`src/rtl/datamover_package.sv`:
```
// Shared types for the datamover: streamer control/flag bundles, controller FSM states and job config.
package datamover_package;

  typedef struct packed {
    logic [31:0] base_addr;
    logic [31:0] tot_len;
    logic [31:0] d0_len;
    logic [31:0] d0_stride;
    logic [31:0] d1_len;
    logic [31:0] d1_stride;
    logic [31:0] d2_stride;
    logic [1:0]  dim_enable_1h;
  } addressgen_ctrl_t;

  typedef struct packed {
    logic             req_start;
    addressgen_ctrl_t addressgen_ctrl;
  } ctrl_sourcesink_t;

  typedef struct packed {
    logic ready_start;
    logic done;
  } flags_sourcesink_t;

  typedef struct packed {
    ctrl_sourcesink_t data_in_source_ctrl;
    ctrl_sourcesink_t data_out_sink_ctrl;
  } ctrl_streamer_t;

  typedef struct packed {
    flags_sourcesink_t data_in_source_flags;
    flags_sourcesink_t data_out_sink_flags;
    logic              tcdm_fifo_empty;
  } flags_streamer_t;

  typedef enum logic [2:0] {
    ST_IDLE,
    ST_START,
    ST_WAIT,
    ST_DRAIN,
    ST_NEXT,
    ST_DONE
  } datamover_fsm_state_e;

  typedef struct packed {
    logic [31:0] src_tstride;
    logic [31:0] dst_tstride;
    logic [31:0] tile_len;
    logic [31:0] n_tiles;
    logic [31:0] d0_stride;
  } datamover_job_cfg_t;

  // One-dimensional tile: only base, lengths and the word stride are non-zero.
  function automatic addressgen_ctrl_t tile_addressgen(input logic [31:0] base,
                                                       input logic [31:0] len,
                                                       input logic [31:0] stride);
    addressgen_ctrl_t a;
    a           = '0;
    a.base_addr = base;
    a.tot_len   = len;
    a.d0_len    = len;
    a.d0_stride = stride;
    return a;
  endfunction

endpackage

```
`src/rtl/datamover_ctrl_fsm_if.sv`:
```
// Controller <-> streamer-pair bundle: start/config towards the streamers, ready/done/fifo flags back.
interface datamover_ctrl_fsm_if;
  import datamover_package::*;

  ctrl_streamer_t  ctrl_streamer;
  flags_streamer_t flags_streamer;

  modport master (output ctrl_streamer, input flags_streamer);
  modport slave  (input ctrl_streamer, output flags_streamer);
endinterface

```
`src/rtl/datamover_tile_counter.sv`:
```
// Tile index and source/sink address accumulators; load on job start, step between tiles.
module datamover_tile_counter #(
  parameter int unsigned NT_W = 16
) (
  input  logic            clk_i,
  input  logic            clear_i,
  input  logic            load_i,
  input  logic            step_i,
  input  logic [31:0]     src_base_i,
  input  logic [31:0]     dst_base_i,
  input  logic [31:0]     src_tstride_i,
  input  logic [31:0]     dst_tstride_i,
  input  logic [31:0]     n_tiles_i,
  output logic [NT_W-1:0] tile_idx_o,
  output logic [31:0]     src_addr_o,
  output logic [31:0]     dst_addr_o,
  output logic            last_o
);

  logic [NT_W-1:0] tile_idx_q, tile_idx_d;
  logic [31:0]     src_addr_q, src_addr_d;
  logic [31:0]     dst_addr_q, dst_addr_d;

  always_comb begin
    tile_idx_d = tile_idx_q;
    src_addr_d = src_addr_q;
    dst_addr_d = dst_addr_q;
    if (load_i) begin
      tile_idx_d = '0;
      src_addr_d = src_base_i;
      dst_addr_d = dst_base_i;
    end else if (step_i) begin
      tile_idx_d = tile_idx_q + NT_W'(1);
      src_addr_d = src_addr_q + src_tstride_i;
      dst_addr_d = dst_addr_q + dst_tstride_i;
    end
  end

  always_ff @(posedge clk_i) begin
    if (clear_i) begin
      tile_idx_q <= '0;
      src_addr_q <= '0;
      dst_addr_q <= '0;
    end else begin
      tile_idx_q <= tile_idx_d;
      src_addr_q <= src_addr_d;
      dst_addr_q <= dst_addr_d;
    end
  end

  assign tile_idx_o = tile_idx_q;
  assign src_addr_o = src_addr_q;
  assign dst_addr_o = dst_addr_q;
  assign last_o     = (32'(tile_idx_q) == (n_tiles_i - 32'd1));

endmodule

```
`src/rtl/datamover_ctrl_fsm.sv`:
```
// Tiled copy sequencer: launches source+sink per tile, waits for both dones and an empty TCDM FIFO,
// then steps addresses. req_start is the only combinational output.
module datamover_ctrl_fsm
  import datamover_package::*;
#(
  parameter int unsigned BYTES_PER_WORD = 4,
  parameter int unsigned LEN_W          = 16,
  parameter int unsigned NT_W           = 16
) (
  input  logic                      clk_i,
  input  logic                      clear_i,
  input  logic                      start_i,
  input  logic [31:0]               src_base_i,
  input  logic [31:0]               dst_base_i,
  input  logic [31:0]               src_tstride_i,
  input  logic [31:0]               dst_tstride_i,
  input  logic [LEN_W-1:0]          tile_len_i,
  input  logic [NT_W-1:0]           n_tiles_i,
  datamover_ctrl_fsm_if.master      strm,
  output logic                      busy_o,
  output logic                      done_o,
  output logic [NT_W-1:0]           tile_idx_o
);

  datamover_fsm_state_e state_q;
  datamover_job_cfg_t   cfg_q, cfg_d;
  logic                 busy_q, done_q;
  logic                 src_done_q, snk_done_q;

  flags_streamer_t flags;
  ctrl_streamer_t  ctrl;
  logic            both_ready, req_start, src_done_now, snk_done_now, job_empty;
  logic            cnt_load, cnt_step, cnt_last;
  logic [31:0]     src_addr, dst_addr;

  assign flags        = strm.flags_streamer;
  assign both_ready   = flags.data_in_source_flags.ready_start & flags.data_out_sink_flags.ready_start;
  assign req_start    = (state_q == ST_START) & both_ready;
  assign src_done_now = src_done_q | flags.data_in_source_flags.done;
  assign snk_done_now = snk_done_q | flags.data_out_sink_flags.done;
  assign job_empty    = (n_tiles_i == '0) || (tile_len_i == '0);
  assign cnt_load     = (state_q == ST_IDLE) & start_i;
  assign cnt_step     = (state_q == ST_NEXT) & ~cnt_last;

  always_comb begin
    cfg_d             = '0;
    cfg_d.src_tstride = src_tstride_i;
    cfg_d.dst_tstride = dst_tstride_i;
    cfg_d.tile_len    = 32'(tile_len_i);
    cfg_d.n_tiles     = 32'(n_tiles_i);
    cfg_d.d0_stride   = 32'(BYTES_PER_WORD);
  end

  datamover_tile_counter #(.NT_W(NT_W)) i_tile_counter (
    .clk_i         (clk_i),
    .clear_i       (clear_i),
    .load_i        (cnt_load),
    .step_i        (cnt_step),
    .src_base_i    (src_base_i),
    .dst_base_i    (dst_base_i),
    .src_tstride_i (cfg_q.src_tstride),
    .dst_tstride_i (cfg_q.dst_tstride),
    .n_tiles_i     (cfg_q.n_tiles),
    .tile_idx_o    (tile_idx_o),
    .src_addr_o    (src_addr),
    .dst_addr_o    (dst_addr),
    .last_o        (cnt_last)
  );

  always_ff @(posedge clk_i) begin
    if (clear_i) begin
      state_q    <= ST_IDLE;
      cfg_q      <= '0;
      busy_q     <= 1'b0;
      done_q     <= 1'b0;
      src_done_q <= 1'b0;
      snk_done_q <= 1'b0;
    end else begin
      done_q <= 1'b0;
      case (state_q)
        ST_IDLE: begin
          if (start_i) begin
            cfg_q  <= cfg_d;
            busy_q <= 1'b1;
            if (job_empty) begin
              state_q <= ST_DONE;
              done_q  <= 1'b1;
            end else begin
              state_q <= ST_START;
            end
          end
        end
        ST_START: if (req_start) state_q <= ST_WAIT;
        ST_WAIT: begin
          // done flags are single-cycle pulses, so hold them until both have arrived
          src_done_q <= src_done_now;
          snk_done_q <= snk_done_now;
          if (src_done_now && snk_done_now) state_q <= ST_DRAIN;
        end
        ST_DRAIN: if (flags.tcdm_fifo_empty) state_q <= ST_NEXT;
        ST_NEXT: begin
          src_done_q <= 1'b0;
          snk_done_q <= 1'b0;
          if (cnt_last) begin
            state_q <= ST_DONE;
            done_q  <= 1'b1;
          end else begin
            state_q <= ST_START;
          end
        end
        ST_DONE: begin
          busy_q  <= 1'b0;
          state_q <= ST_IDLE;
        end
        default: state_q <= ST_IDLE;
      endcase
    end
  end

  always_comb begin
    ctrl                                     = '0;
    ctrl.data_in_source_ctrl.req_start       = req_start;
    ctrl.data_out_sink_ctrl.req_start        = req_start;
    ctrl.data_in_source_ctrl.addressgen_ctrl = tile_addressgen(src_addr, cfg_q.tile_len, cfg_q.d0_stride);
    ctrl.data_out_sink_ctrl.addressgen_ctrl  = tile_addressgen(dst_addr, cfg_q.tile_len, cfg_q.d0_stride);
  end

  assign strm.ctrl_streamer = ctrl;
  assign busy_o             = busy_q;
  assign done_o             = done_q;

endmodule

```
`src/flat_wrapper.sv`:
```
// flat-port wrapper written by rule: the top's interface ports become plain ports
module datamover_ctrl_fsm_flat import datamover_package::*;
#(
  parameter int unsigned BYTES_PER_WORD = 4,
  parameter int unsigned LEN_W          = 16,
  parameter int unsigned NT_W           = 16
)
  (clk_i, clear_i, start_i, src_base_i, dst_base_i, src_tstride_i, dst_tstride_i, tile_len_i, n_tiles_i, busy_o, done_o, tile_idx_o, strm_ctrl_streamer, strm_flags_streamer);
  datamover_ctrl_fsm_if strm_i ();
  input  logic clk_i;
  input  logic clear_i;
  input  logic start_i;
  input  logic [31:0] src_base_i;
  input  logic [31:0] dst_base_i;
  input  logic [31:0] src_tstride_i;
  input  logic [31:0] dst_tstride_i;
  input  logic [LEN_W-1:0] tile_len_i;
  input  logic [NT_W-1:0] n_tiles_i;
  output logic busy_o;
  output logic done_o;
  output logic [NT_W-1:0] tile_idx_o;
  output wire logic [$bits(strm_i.ctrl_streamer)-1:0] strm_ctrl_streamer;
  input wire logic [$bits(strm_i.flags_streamer)-1:0] strm_flags_streamer;
  assign strm_ctrl_streamer = strm_i.ctrl_streamer;
  assign strm_i.flags_streamer = strm_flags_streamer;
  datamover_ctrl_fsm #(.BYTES_PER_WORD(BYTES_PER_WORD), .LEN_W(LEN_W), .NT_W(NT_W)) u_core (.clk_i(clk_i), .clear_i(clear_i), .start_i(start_i), .src_base_i(src_base_i), .dst_base_i(dst_base_i), .src_tstride_i(src_tstride_i), .dst_tstride_i(dst_tstride_i), .tile_len_i(tile_len_i), .n_tiles_i(n_tiles_i), .strm(strm_i), .busy_o(busy_o), .done_o(done_o), .tile_idx_o(tile_idx_o));
endmodule
```
`config.mk`:
```
export PLATFORM = asap7
export DESIGN_NAME = datamover_ctrl_fsm_flat
export DESIGN_NICKNAME = d
export VERILOG_FILES = /design/src/rtl/datamover_package.sv /design/src/rtl/datamover_ctrl_fsm_if.sv /design/src/rtl/datamover_tile_counter.sv /design/src/rtl/datamover_ctrl_fsm.sv /design/src/flat_wrapper.sv
export SDC_FILE = /design/constraint.sdc
export NUM_CORES = 1
export LEC_CHECK = 0
export BUFFER_PORTS_ARGS = -buffer_cell BUFx2_ASAP7_75t_R
export CORE_AREA = 1.5 1.5 23.8 24
export CORNER = WC
export DETAILED_ROUTE_END_ITERATION = 10
export DIE_AREA = 0 0 25.3 25.5
export PLACE_DENSITY = 0.84
export SETUP_SLACK_MARGIN = 15.0
export SLEW_MARGIN = 20
export SYNTH_ARGS = -nofsm -noshare
export SYNTH_HDL_FRONTEND = slang
export SYNTH_SLANG_ARGS = --single-unit
```
`constraint.sdc`:
```
# times in ps, capacitances in fF
create_clock -name clk_i -period 1595 [get_ports clk_i]
set_input_delay 159.5 -clock clk_i [delete_from_list [all_inputs] [get_ports clk_i]]
set_output_delay 159.5 -clock clk_i [all_outputs]
set_load 10 [all_outputs]
```
==> Yosys cells after proc, flatten, opt, wreduce, memory -nomap -nowiden <==
Cells that the tools add are included.
{ "word_totals": {"ff_bits": 184, "inputBits": 168, "word_cells": 65} }
{ "op_classes": {"add_sub_neg": 4, "eq_ne": 10, "n_mux": 19, "bitwise_logic": 7, "n_reduce_logical": 12} }
{ "ops": {"columns": ["op", "n"], "rows": [
  ["$mux W32", 4],
  ["$add A32 B32 Y32", 2],
  ["$eq A16 B32 Y1", 1],
  ["$logic_not A16 Y1", 2],
  ["$mux W3", 6],
  ["$sub A16 B1 Y17 const B", 1],
  ["$add A16 B1 Y16 const B", 1],
  ["$pmux W3 S5", 1],
  ["$pmux W1 S2", 4],
  ["$eq A3 B2 Y1 const B", 2],
  ["$eq A3 B3 Y1 const B", 2],
  ["$reduce_bool A2 Y1", 3],
  ["$and A1 B1 Y1", 4],
  ["$mux W1", 4],
  ["$ne A2 B1 Y1 const B", 2],
  ["$ne A2 B2 Y1 const B", 2],
  ["$reduce_and A2 Y1", 2],
  ["$reduce_and A4 Y1", 1],
  ["$eq A3 B1 Y1 const B", 1],
  ["$logic_not A3 Y1", 1],
  ["$or A1 B1 Y1", 2],
  ["$reduce_or A2 Y1", 1],
  ["$logic_and A1 B1 Y1", 1],
  ["$logic_or A1 B1 Y1", 1],
  ["$not A1 Y1", 1]
]} }

==> Logic depth before layout (Yosys ltp) <==
Gate-level depths: netlist of run 1.
{ "depth": {"word_depth": 6, "ltp_mapped": 14, "depth_no_buf": 13} }

==> Modules after synthesis <==
A second synthesis of run 1 with hierarchy kept.
{ "unflattened": {"cells_unflattened": 2133, "hier_area_um2": 232.478} }
{ "by_module_without_submodules": {"columns": ["mod", "n_inst", "cells_each", "area_per_inst_um2", "seq_area_each_um2"], "rows": [
  ["datamover_tile_counter", 1, 1155, 133.655, 23.328],
  ["datamover_ctrl_fsm", 1, 978, 98.823, 30.326]
]} }

==> Worst setup path before layout of run 1 <==
OpenSTA, ideal clock, no wires.
{ "synth_path": {"path_kind": "reg-to-reg", "start": "reg u_core.cfg_q[35] in the netlist's numbering", "end": "reg u_core.i_tile_counter.tile_idx_q[11] (netlist: u_core.i_tile_counter.tile_idx_o[11])", "setup_ps": 27.6, "arrival_time_ps": 678.6, "required_ps": 1567.4, "slack_ps": 888.9, "path_stages_with_launch": 12, "path_buffers": 4, "synth_period_minus_slack_ps": 706.1, "cell_sequence": "DFFHQNx1 -> AND5x2 -> AND5x1 -> XNOR2x2 -> OR5x1 -> OR5x1 -> NAND2x1 -> BUFx6f -> BUFx6f -> BUFx2 -> OA211x2 -> BUFx2"} }
{ "synth_between": {"elab_chain_cells": 4} }
{ "synth_rtl": {"columns": ["element", "line", "source"], "rows": [
  ["from (decl)", "datamover_ctrl_fsm.sv:26", "datamover_job_cfg_t cfg_q, cfg_d;"],
  ["from (signal assigned)", "datamover_ctrl_fsm.sv:83", "cfg_q <= cfg_d;"],
  ["$sub A16 B1 Y17", "datamover_tile_counter.sv:54", "assign last_o = (32'(tile_idx_q) == (n_tiles_i - 32'd1));"],
  ["$eq A16 B32 Y1", "datamover_tile_counter.sv:54", null],
  ["$not A1 Y1", "datamover_ctrl_fsm.sv:43", "assign cnt_step = (state_q == ST_NEXT) & ~cnt_last;"],
  ["$and A1 B1 Y1", "datamover_ctrl_fsm.sv:43", null],
  ["to (signal assigned)", "datamover_tile_counter.sv:45", "tile_idx_q <= tile_idx_d;"],
  ["to (decl)", "datamover_tile_counter.sv:20", "logic [NT_W-1:0] tile_idx_q, tile_idx_d;"]
]} }
Every way passes these cells.
A chain may end at the register's enable or synchronous reset.

==> Final worst setup path of run 1 <==
{ "layout_path": {"start": "reg u_core.cfg_q[34] in the netlist's numbering", "end": "reg u_core.i_tile_counter.tile_idx_q[15] (netlist: u_core.i_tile_counter.tile_idx_o[15])"} }
The elaborated chain is that of the path after synthesis.

==> results of run 1 <==
kinds of logic (layout without fill, tap and decap cells):
| logic type | count (synthesis) | count (layout) | synth area share (%) |
|---|---|---|---|
| buffers and inverters | 751 | 514 | 22.99 |
| and+or+nand+nor | 474 | 474 | 19.43 |
| AOI/OAI and AO/OA | 362 | 362 | 18.69 |
| DFF | 184 | 184 | 24.27 |
| xor gates and xnor gates | 148 | 148 | 10.74 |
| adders and majority gates | 64 | 64 | 3.865 |
| other | 1 | 322 | 0.01979 |
state kept, by name (all words and copies together) (netlist names):
| signal | cells |
|---|---|
| u_core.strm.ctrl_streamer | 17 |
| u_core.i_tile_counter.src_addr_o | 32 |
| u_core.state_q | 3 |
| u_core.snk_done_q | 1 |
| u_core.cfg_q | 80 |
| u_core.i_tile_counter.tile_idx_o | 16 |
| u_core.done_o | 1 |
| u_core.src_done_q | 1 |
| u_core.busy_o | 1 |
| u_core.i_tile_counter.dst_addr_o | 32 |
layout make-up:
class	instances	area [sq um]
fillers	2381	264.5
inverters	149	6.561
multi-input cells	1048	116.5
repair buffers	334	25.73
well taps	164	4.782
clock inverters	5	0.4520
clock buffers	26	6.226
tie cells	322	14.08
flip-flops and latches	184	53.65
cell usage in the layout, fill, tap and decap left out, types with 45 or more instances in the layout:
| master | n |
|---|---|
| AND2x2 | 51 |
| AO21x1 | 45 |
| BUFx2 | 326 |
| DFFHQNx1 | 184 |
| INVx1 | 148 |
| MAJx2 | 62 |
| NAND2x1 | 157 |
| OA211x2 | 158 |
| OA21x2 | 77 |
| OR2x2 | 56 |
| OR3x1 | 72 |
| TIELOx1 | 322 |
| XNOR2x2 | 64 |
| XOR2x2 | 84 |
worst min-delay path by stage:
| stage | end | slack, ps | cells after the start |
|---|---|---|---|
| after floorplan | u_core.i_tile_counter.src_addr_o[3] | 99 | 1 |
| after global placement | u_core.src_done_q | 102 | 2 |
| after detailed placement | u_core.src_done_q | 103 | 2 |
| after CTS | u_core.cfg_q[157] | 82 | 2 |
| after global routing | u_core.cfg_q[113] | 77 | 2 |
| final | u_core.cfg_q[118] | 86 | 2 |
power breakdown:
group	leakage (nW)	internal [W]	total, W	switching (W)
logic	2140	0.0000574	0.000172	0.000112
registers	503	0.000121	0.000134	0.0000127
clock network	138	0.0000647	0.000109	0.0000445
total	2780	0.000243	0.000415	0.000169
per-layer routing:
| metal | wire, um | part of all wire (%) | up-vias |
|---|---|---|---|
| M1 | - | - | 5913 |
| M2 | 2037 | 36 | 8470 |
| M3 | 2636 | 46 | 1371 |
| M4 | 658 | 11 | 402 |
| M5 | 394 | 6.9 | 0 |
| M6 | 0 | 0 | 0 |
| M7 | 0 | 0 | - |
critical path: cells and delay by family, from the launching register on:
family,cells,cell delay (ps)
simple gates,8,635
flops,1,113
xor+xnor,2,116
buf+inv,1,135
per-stage QoR:
stage                     hold slack, ps  instance area, sq um  std cells
final                              86.43                 228.0       2232
after global routing               76.93                 228.0       2232
after CTS                          81.61                 226.2       2224
after detailed placement           103.3                 219.5       2193
after global placement             102.1                 219.5       2193
after floorplan                    98.66                 235.1       2305
==> flow_metrics.py, run 1 <==
metrics = {
    "logic_synthesis": {
        "synth.most_common_cell": "BUFx2",
        "synth_top_area_cell": "DFFHQNx1",
        "synth_ff_type": "DFFHQNx1",
        "ys_warn_count": 1,
        "avgSynthCellArea_sq_um": 0.1114,
        "synth_seq_area_share_pct": 24.27,
        "yosys_register_bits": 184,
        "synth_area_leaders": "DFFHQNx1 24%, BUFx2 20%, OA211x2 8.3%",
        "synth_cell_types": 43,
        "syn-cell-area_sq_um": 221.0,
        "synthCells": 1984,
        "synth_common_cells": "594 x BUFx2, 184 x DFFHQNx1, 158 x OA211x2",
        "async_flop_share_pct": 0,
        "netlist.area_leader.share_pct": 24.27,
    },
    "power": {
        "vdd_drop_max_mv": 1.025,
        "power_density_nw_per_um2": 1820,
        "leakagePower_nw": 2777,
        "totalPowerFinal_w": 0.0004151,
    },
    "cts": {
        "clk_path_buf_depth": 2,
        "clk_latency_ps": 123,
        "cts_made_buffers": 17,
        "cts.hold.buffers_added": 0,
        "cts.sinks": 184,
        "cts_tree": "built",
        "path_clk_slew_ps": 21,
        "h-tree-depth": 4,
        "cts_resized": 0,
        "postCtsSetupBuffers": 0,
        "root_buffer": "BUFx8",
    },
    "grt": {
        "use_m3_pct": 20.17,
        "m4_usage_pct": 4.560,
        "grt_usage_pct": 10.23,
        "grt_use_m2_pct": 21.19,
        "grt_pass1_vias": 15010,
        "grt_pass1_wl_um": 8294,
        "gr-max-usage-layer": "M2",
        "grt_overflow_total": 0,
        "grt_start_max_net_pins": 95,
    },
    "drt": {
        "wl_per_cell_um": 2.565,
        "drtIter0Drc": 339,
        "num_vias": 16160,
        "final_antenna_net_count": 0,
        "firstDrtPassIters": 4,
        "wl_um": 5726,
        "drc": 0,
        "avgViaCountPerCell": 7.238,
    },
    "worst_setup_path": {
        "crit_start": "u_core.cfg_q[34]",
        "arrival_ps": 1130,
        "r2r_end": "u_core.i_tile_counter.tile_idx_o[15]",
        "path_max_fanout": 27,
        "crit_slowest_cell": "OR5x1",
        "max_stage_delay_ps": 139,
        "criticalPathCategory": "flop to flop",
        "end_kind": "flop",
        "critical_path_required_ps": 1705,
        "crit_path_end": "u_core.i_tile_counter.tile_idx_o[15]",
        "start_kind": "flop",
        "rr_startpoint": "u_core.cfg_q[34]",
        "path_cells": "AND5x2 -> AND5x1 -> XNOR2x2 -> OR5x1 -> OR5x1 -> NAND2x1 -> BUFx2 -> OR4x1 -> OR2x2 -> XNOR2x2 -> AND2x2",
        "worstRegToRegCells": 11,
        "rrSetupSlack_ps": 576,
    },
    "timing": {
        "hold_viol": 0,
        "max_clock_freq_mhz": 981.0,
        "fin_ws_ps": 575.6,
        "slew_viol_final": 0,
        "period_minus_slack_ps": 1019,
        "setup_violations": 0,
        "finClkSkew_ps": 11.86,
        "relSlewSlack_pct": 22.30,
        "rsz0062_at_grt": "no",
        "setup_tns_ps": 0,
        "period_share_pct": 63.91,
        "worstMarginPinSlew_ps": 248.6,
    },
    "status": {
        "status": "completed",
    },
    "worst_hold_path": {
        "min_path_type": "input pin to flop",
        "hp-start": "dst_tstride_i[22]",
    },
    "placed_design": {
        "place.port_buffers": 317,
        "pre_cts_ws_ps": 576.0,
        "place_congestion": 0.5703,
        "dp_hpwl_um": 4510,
    },
    "die": {
        "fp.dieH_um": 25.50,
        "boundaryPins": 640,
        "die_width_um": 25.30,
        "initial_core_util_pct": 44.87,
        "placeableCoreArea_sq_um": 492.6,
        "fp.dieArea_sq_um": 645.2,
        "std_cell_rows": 82,
    },
    "cells_and_area": {
        "fin_nets": 2226,
        "syn2layout_area_growth_pct": 3.166,
        "drive_gt1_share_pct": 45.12,
        "num_antenna_cells": 0,
        "utilization_pct": 46.29,
    },
    "job": {
        "maxCapViolCount": 0,
    },
}
Note: power is estimated with default switching activity, not from simulation.
==> run 2: changes to the inputs <==
- ABC_AREA: not set -> 1
- CORE_AREA: 1.5 1.5 23.8 24 -> 1.5 1.5 25.3 25.5
- DIE_AREA: 0 0 25.3 25.5 -> 0 0 26.8 27
- PLACE_DENSITY: 0.84 -> 0.82
- clock period: 1595 -> 980 ps (I/O delays scaled with it)
==> run 2 against run 1 <==
Sequential share of layout area decreased by 3.6 points. Hold slack got worse by 79 ps. Clock power increased by 75%. Non-clock buffer count increased by 29. Power increased to 3.5 times the previous value. Routed wire length increased by 9.1%. Cell count increased by 20%. Sequential power increased by 140%. Area after synthesis increased by 14%. Critical endpoint is now u_core.i_tile_counter.tile_idx_o[11]. Largest cell class unchanged. Largest power group unchanged. Highest routed layer unchanged.
==> flow_metrics.py, run 2 <==
metrics = {
    "placed_design": {
        "dp_hpwl_um": 5065,
        "place_congestion": 0.5810,
        "place.port_buffers": 317,
        "dpl-instance-area_sq_um": 258.4,
        "placedCellCount": 2630,
    },
    "cells_and_area": {
        "max_flop_register": "u_core.cfg_q",
        "syn2layout_area_growth_pct": 7.311,
        "fillCellCount": 2939,
        "layout.cells.most_common_list": "344 x BUFx2, 322 x TIELOx1, 270 x INVx1",
        "fin_nets": 2667,
        "multi_input_area_sq_um": 148.0,
        "drive_gt1_share_pct": 32.51,
        "final_cells": 2686,
        "final_area_sq_um": 269.4,
        "seq_area_sq_um": 53.65,
        "num_antenna_cells": 0,
        "final_common_cell": "BUFx2",
        "largest_reg_flops": 80,
    },
    "die": {
        "die_width_um": 26.80,
        "fp.dieArea_sq_um": 723.6,
        "std_cell_rows": 88,
        "boundaryPins": 640,
        "placeableCoreArea_sq_um": 564.5,
        "initial_core_util_pct": 44.47,
        "fp.dieH_um": 27,
    },
    "grt": {
        "grt_overflow_total": 0,
        "grt_pass1_wl_um": 9272,
        "grt_usage_pct": 10.10,
        "grt_pass1_vias": 16960,
        "grt_start_max_net_pins": 76,
    },
    "cts": {
        "clk_path_buf_depth": 2,
        "cts_tree": "built",
        "postCtsSetupBuffers": 0,
        "clk_latency_ps": 130,
        "path_clk_slew_ps": 23,
        "cts_made_buffers": 17,
        "cts.sinks": 184,
        "h-tree-depth": 4,
        "root_buffer": "BUFx8",
    },
    "timing": {
        "setup_violations": 0,
        "period_minus_slack_ps": 768.9,
        "period_share_pct": 78.46,
        "finClkSkew_ps": 19.63,
        "hold_viol": 0,
        "max_clock_freq_mhz": 1301,
        "slew_viol_final": 0,
        "rsz0062_at_grt": "no",
        "relSlewSlack_pct": 24.22,
        "worstMarginPinSlew_ps": 242.5,
        "setup_tns_ps": 0,
        "timing.hold.ws_ps": 7.244,
    },
    "logic_synthesis": {
        "syn-cell-area_sq_um": 251.1,
        "avgSynthCellArea_sq_um": 0.1096,
        "async_flop_share_pct": 0,
        "synth_seq_area_share_pct": 21.37,
        "ys_warn_count": 1,
        "synth_cell_types": 36,
        "synth.most_common_cell": "BUFx2",
        "synth_top_area_cell": "DFFHQNx1",
        "synth_ff_type": "DFFHQNx1",
        "netlist.area_leader.share_pct": 21.37,
        "synthCells": 2291,
        "synth_common_cells": "480 x BUFx2, 272 x INVx1, 192 x OAI21x1",
        "synth_area_leaders": "DFFHQNx1 21%, BUFx2 14%, OAI21x1 8.9%",
        "yosys_register_bits": 184,
    },
    "power": {
        "vdd_drop_max_mv": 1.929,
        "leakagePower_nw": 3279,
        "power_density_nw_per_um2": 5329,
    },
    "status": {
        "status": "completed",
    },
    "worst_setup_path": {
        "cp_common_cell": "NAND2x1",
        "start_kind": "flop",
        "end_kind": "flop",
        "criticalPathCategory": "flop to flop",
        "path_max_fanout": 13,
        "path_cells": "NAND2x2 -> NOR3x2 -> AND3x1 -> AND3x1 -> NAND2x1 -> XNOR2x1 -> NAND3x1 -> INVx1 -> AOI21x1 -> BUFx5 -> NAND2x1 -> NAND2x1 -> NOR2x1",
        "max_stage_delay_ps": 129,
        "crit_buf_inv": 2,
        "critical-path-top-delay-family": "simple AND/OR/NAND/NOR gates",
        "crit_slowest_cell": "DFFHQNx1",
        "arrival_ps": 886,
        "rrSetupSlack_ps": 211,
        "critical_path_required_ps": 1097,
    },
    "drt": {
        "num_vias": 18260,
        "wl_per_cell_um": 2.325,
        "drtIter0Drc": 199,
        "firstDrtPassIters": 6,
        "final_antenna_net_count": 0,
        "drc": 0,
        "wl_um": 6245,
        "avgViaCountPerCell": 6.797,
    },
    "job": {
        "maxCapViolCount": 0,
    },
    "worst_hold_path": {
        "min_path_type": "input pin to flop",
    },
}
## run 2: kinds of logic (layout without fill, tap and decap cells)
logic type,after synthesis,count (layout),synth area share [%]
xor gates and xnor gates,116,116,7.416
DFF,184,184,21.37
AOI/OAI and AO/OA,631,631,27.49
adders and majority gates,26,26,1.417
buffers and inverters,769,667,19.65
and+or+nand+nor,564,564,22.64
other,1,322,0.01742
## run 2: path summary, 6_finish.rpt
check                         start                                    to  cells past startpoint
setup / recovery   u_core.cfg_q[33]  u_core.i_tile_counter.tile_idx_o[11]                     13
setup reg to reg   u_core.cfg_q[33]  u_core.i_tile_counter.tile_idx_o[11]                     13
hold / removal     src_tstride_i[5]                     u_core.cfg_q[133]                      3
hold reg to reg   u_core.cfg_q[122]                     u_core.cfg_q[122]                      1
## run 2: layout make-up
type | instances | area share (%)
timing repair buffer | 363 | 10.46
sequential | 184 | 19.91
clock buffer | 19 | 2.121
clock inverter | 13 | 0.9849
tap | 176 | 1.905
multi-input combinational | 1337 | 54.94
tie | 322 | 5.228
inverter | 272 | 4.448
## run 2: worst reg2reg max path: cells and delay by family, from the launching register on
kind	cells	stage delay, ps
xor+xnor	1	38
simple gates	9	385
buf+inv	2	126
compound gates	1	90
flops	1	129
## run 2: metal layers
layer / vias up / global-route usage, % / routed length (um)
M3: 1313 / 19.37 / 2854
M6: 0 / 0 / 0
M1: 7051 / - / -
M7: - / 0 / 0
M4: 418 / 5.044 / 771
M2: 9475 / 21.41 / 2234
M5: 0 / 3.681 / 385
## run 2: through the flow
stage	total power (W)	setup slack, ps	util (%)
4_1_cts	0.001431	196.7	47.25
5_1_grt	0.001484	180.5	47.72
3_5_place_dp	0.001242	208.5	45.77
3_3_place_gp	0.001237	214.2	45.77
2_1_floorplan	0.001179	355.7	-
6_report	0.001436	211.1	47.72
## run 2: where the power goes
group,switching [W],internal [W],total [W]
combinational,0.000604,0.000315,0.000922
clock,0.0000843,0.000106,0.000191
sequential,0.0000523,0.000271,0.000323
## run 2: repair_timing
item / in CTS / in global routing
resized for setup: 0 / 0
hold buffers: 0 / 20
endpoints found under the setup margin: 0 / 0
hold endpoints to repair: 0 / 20
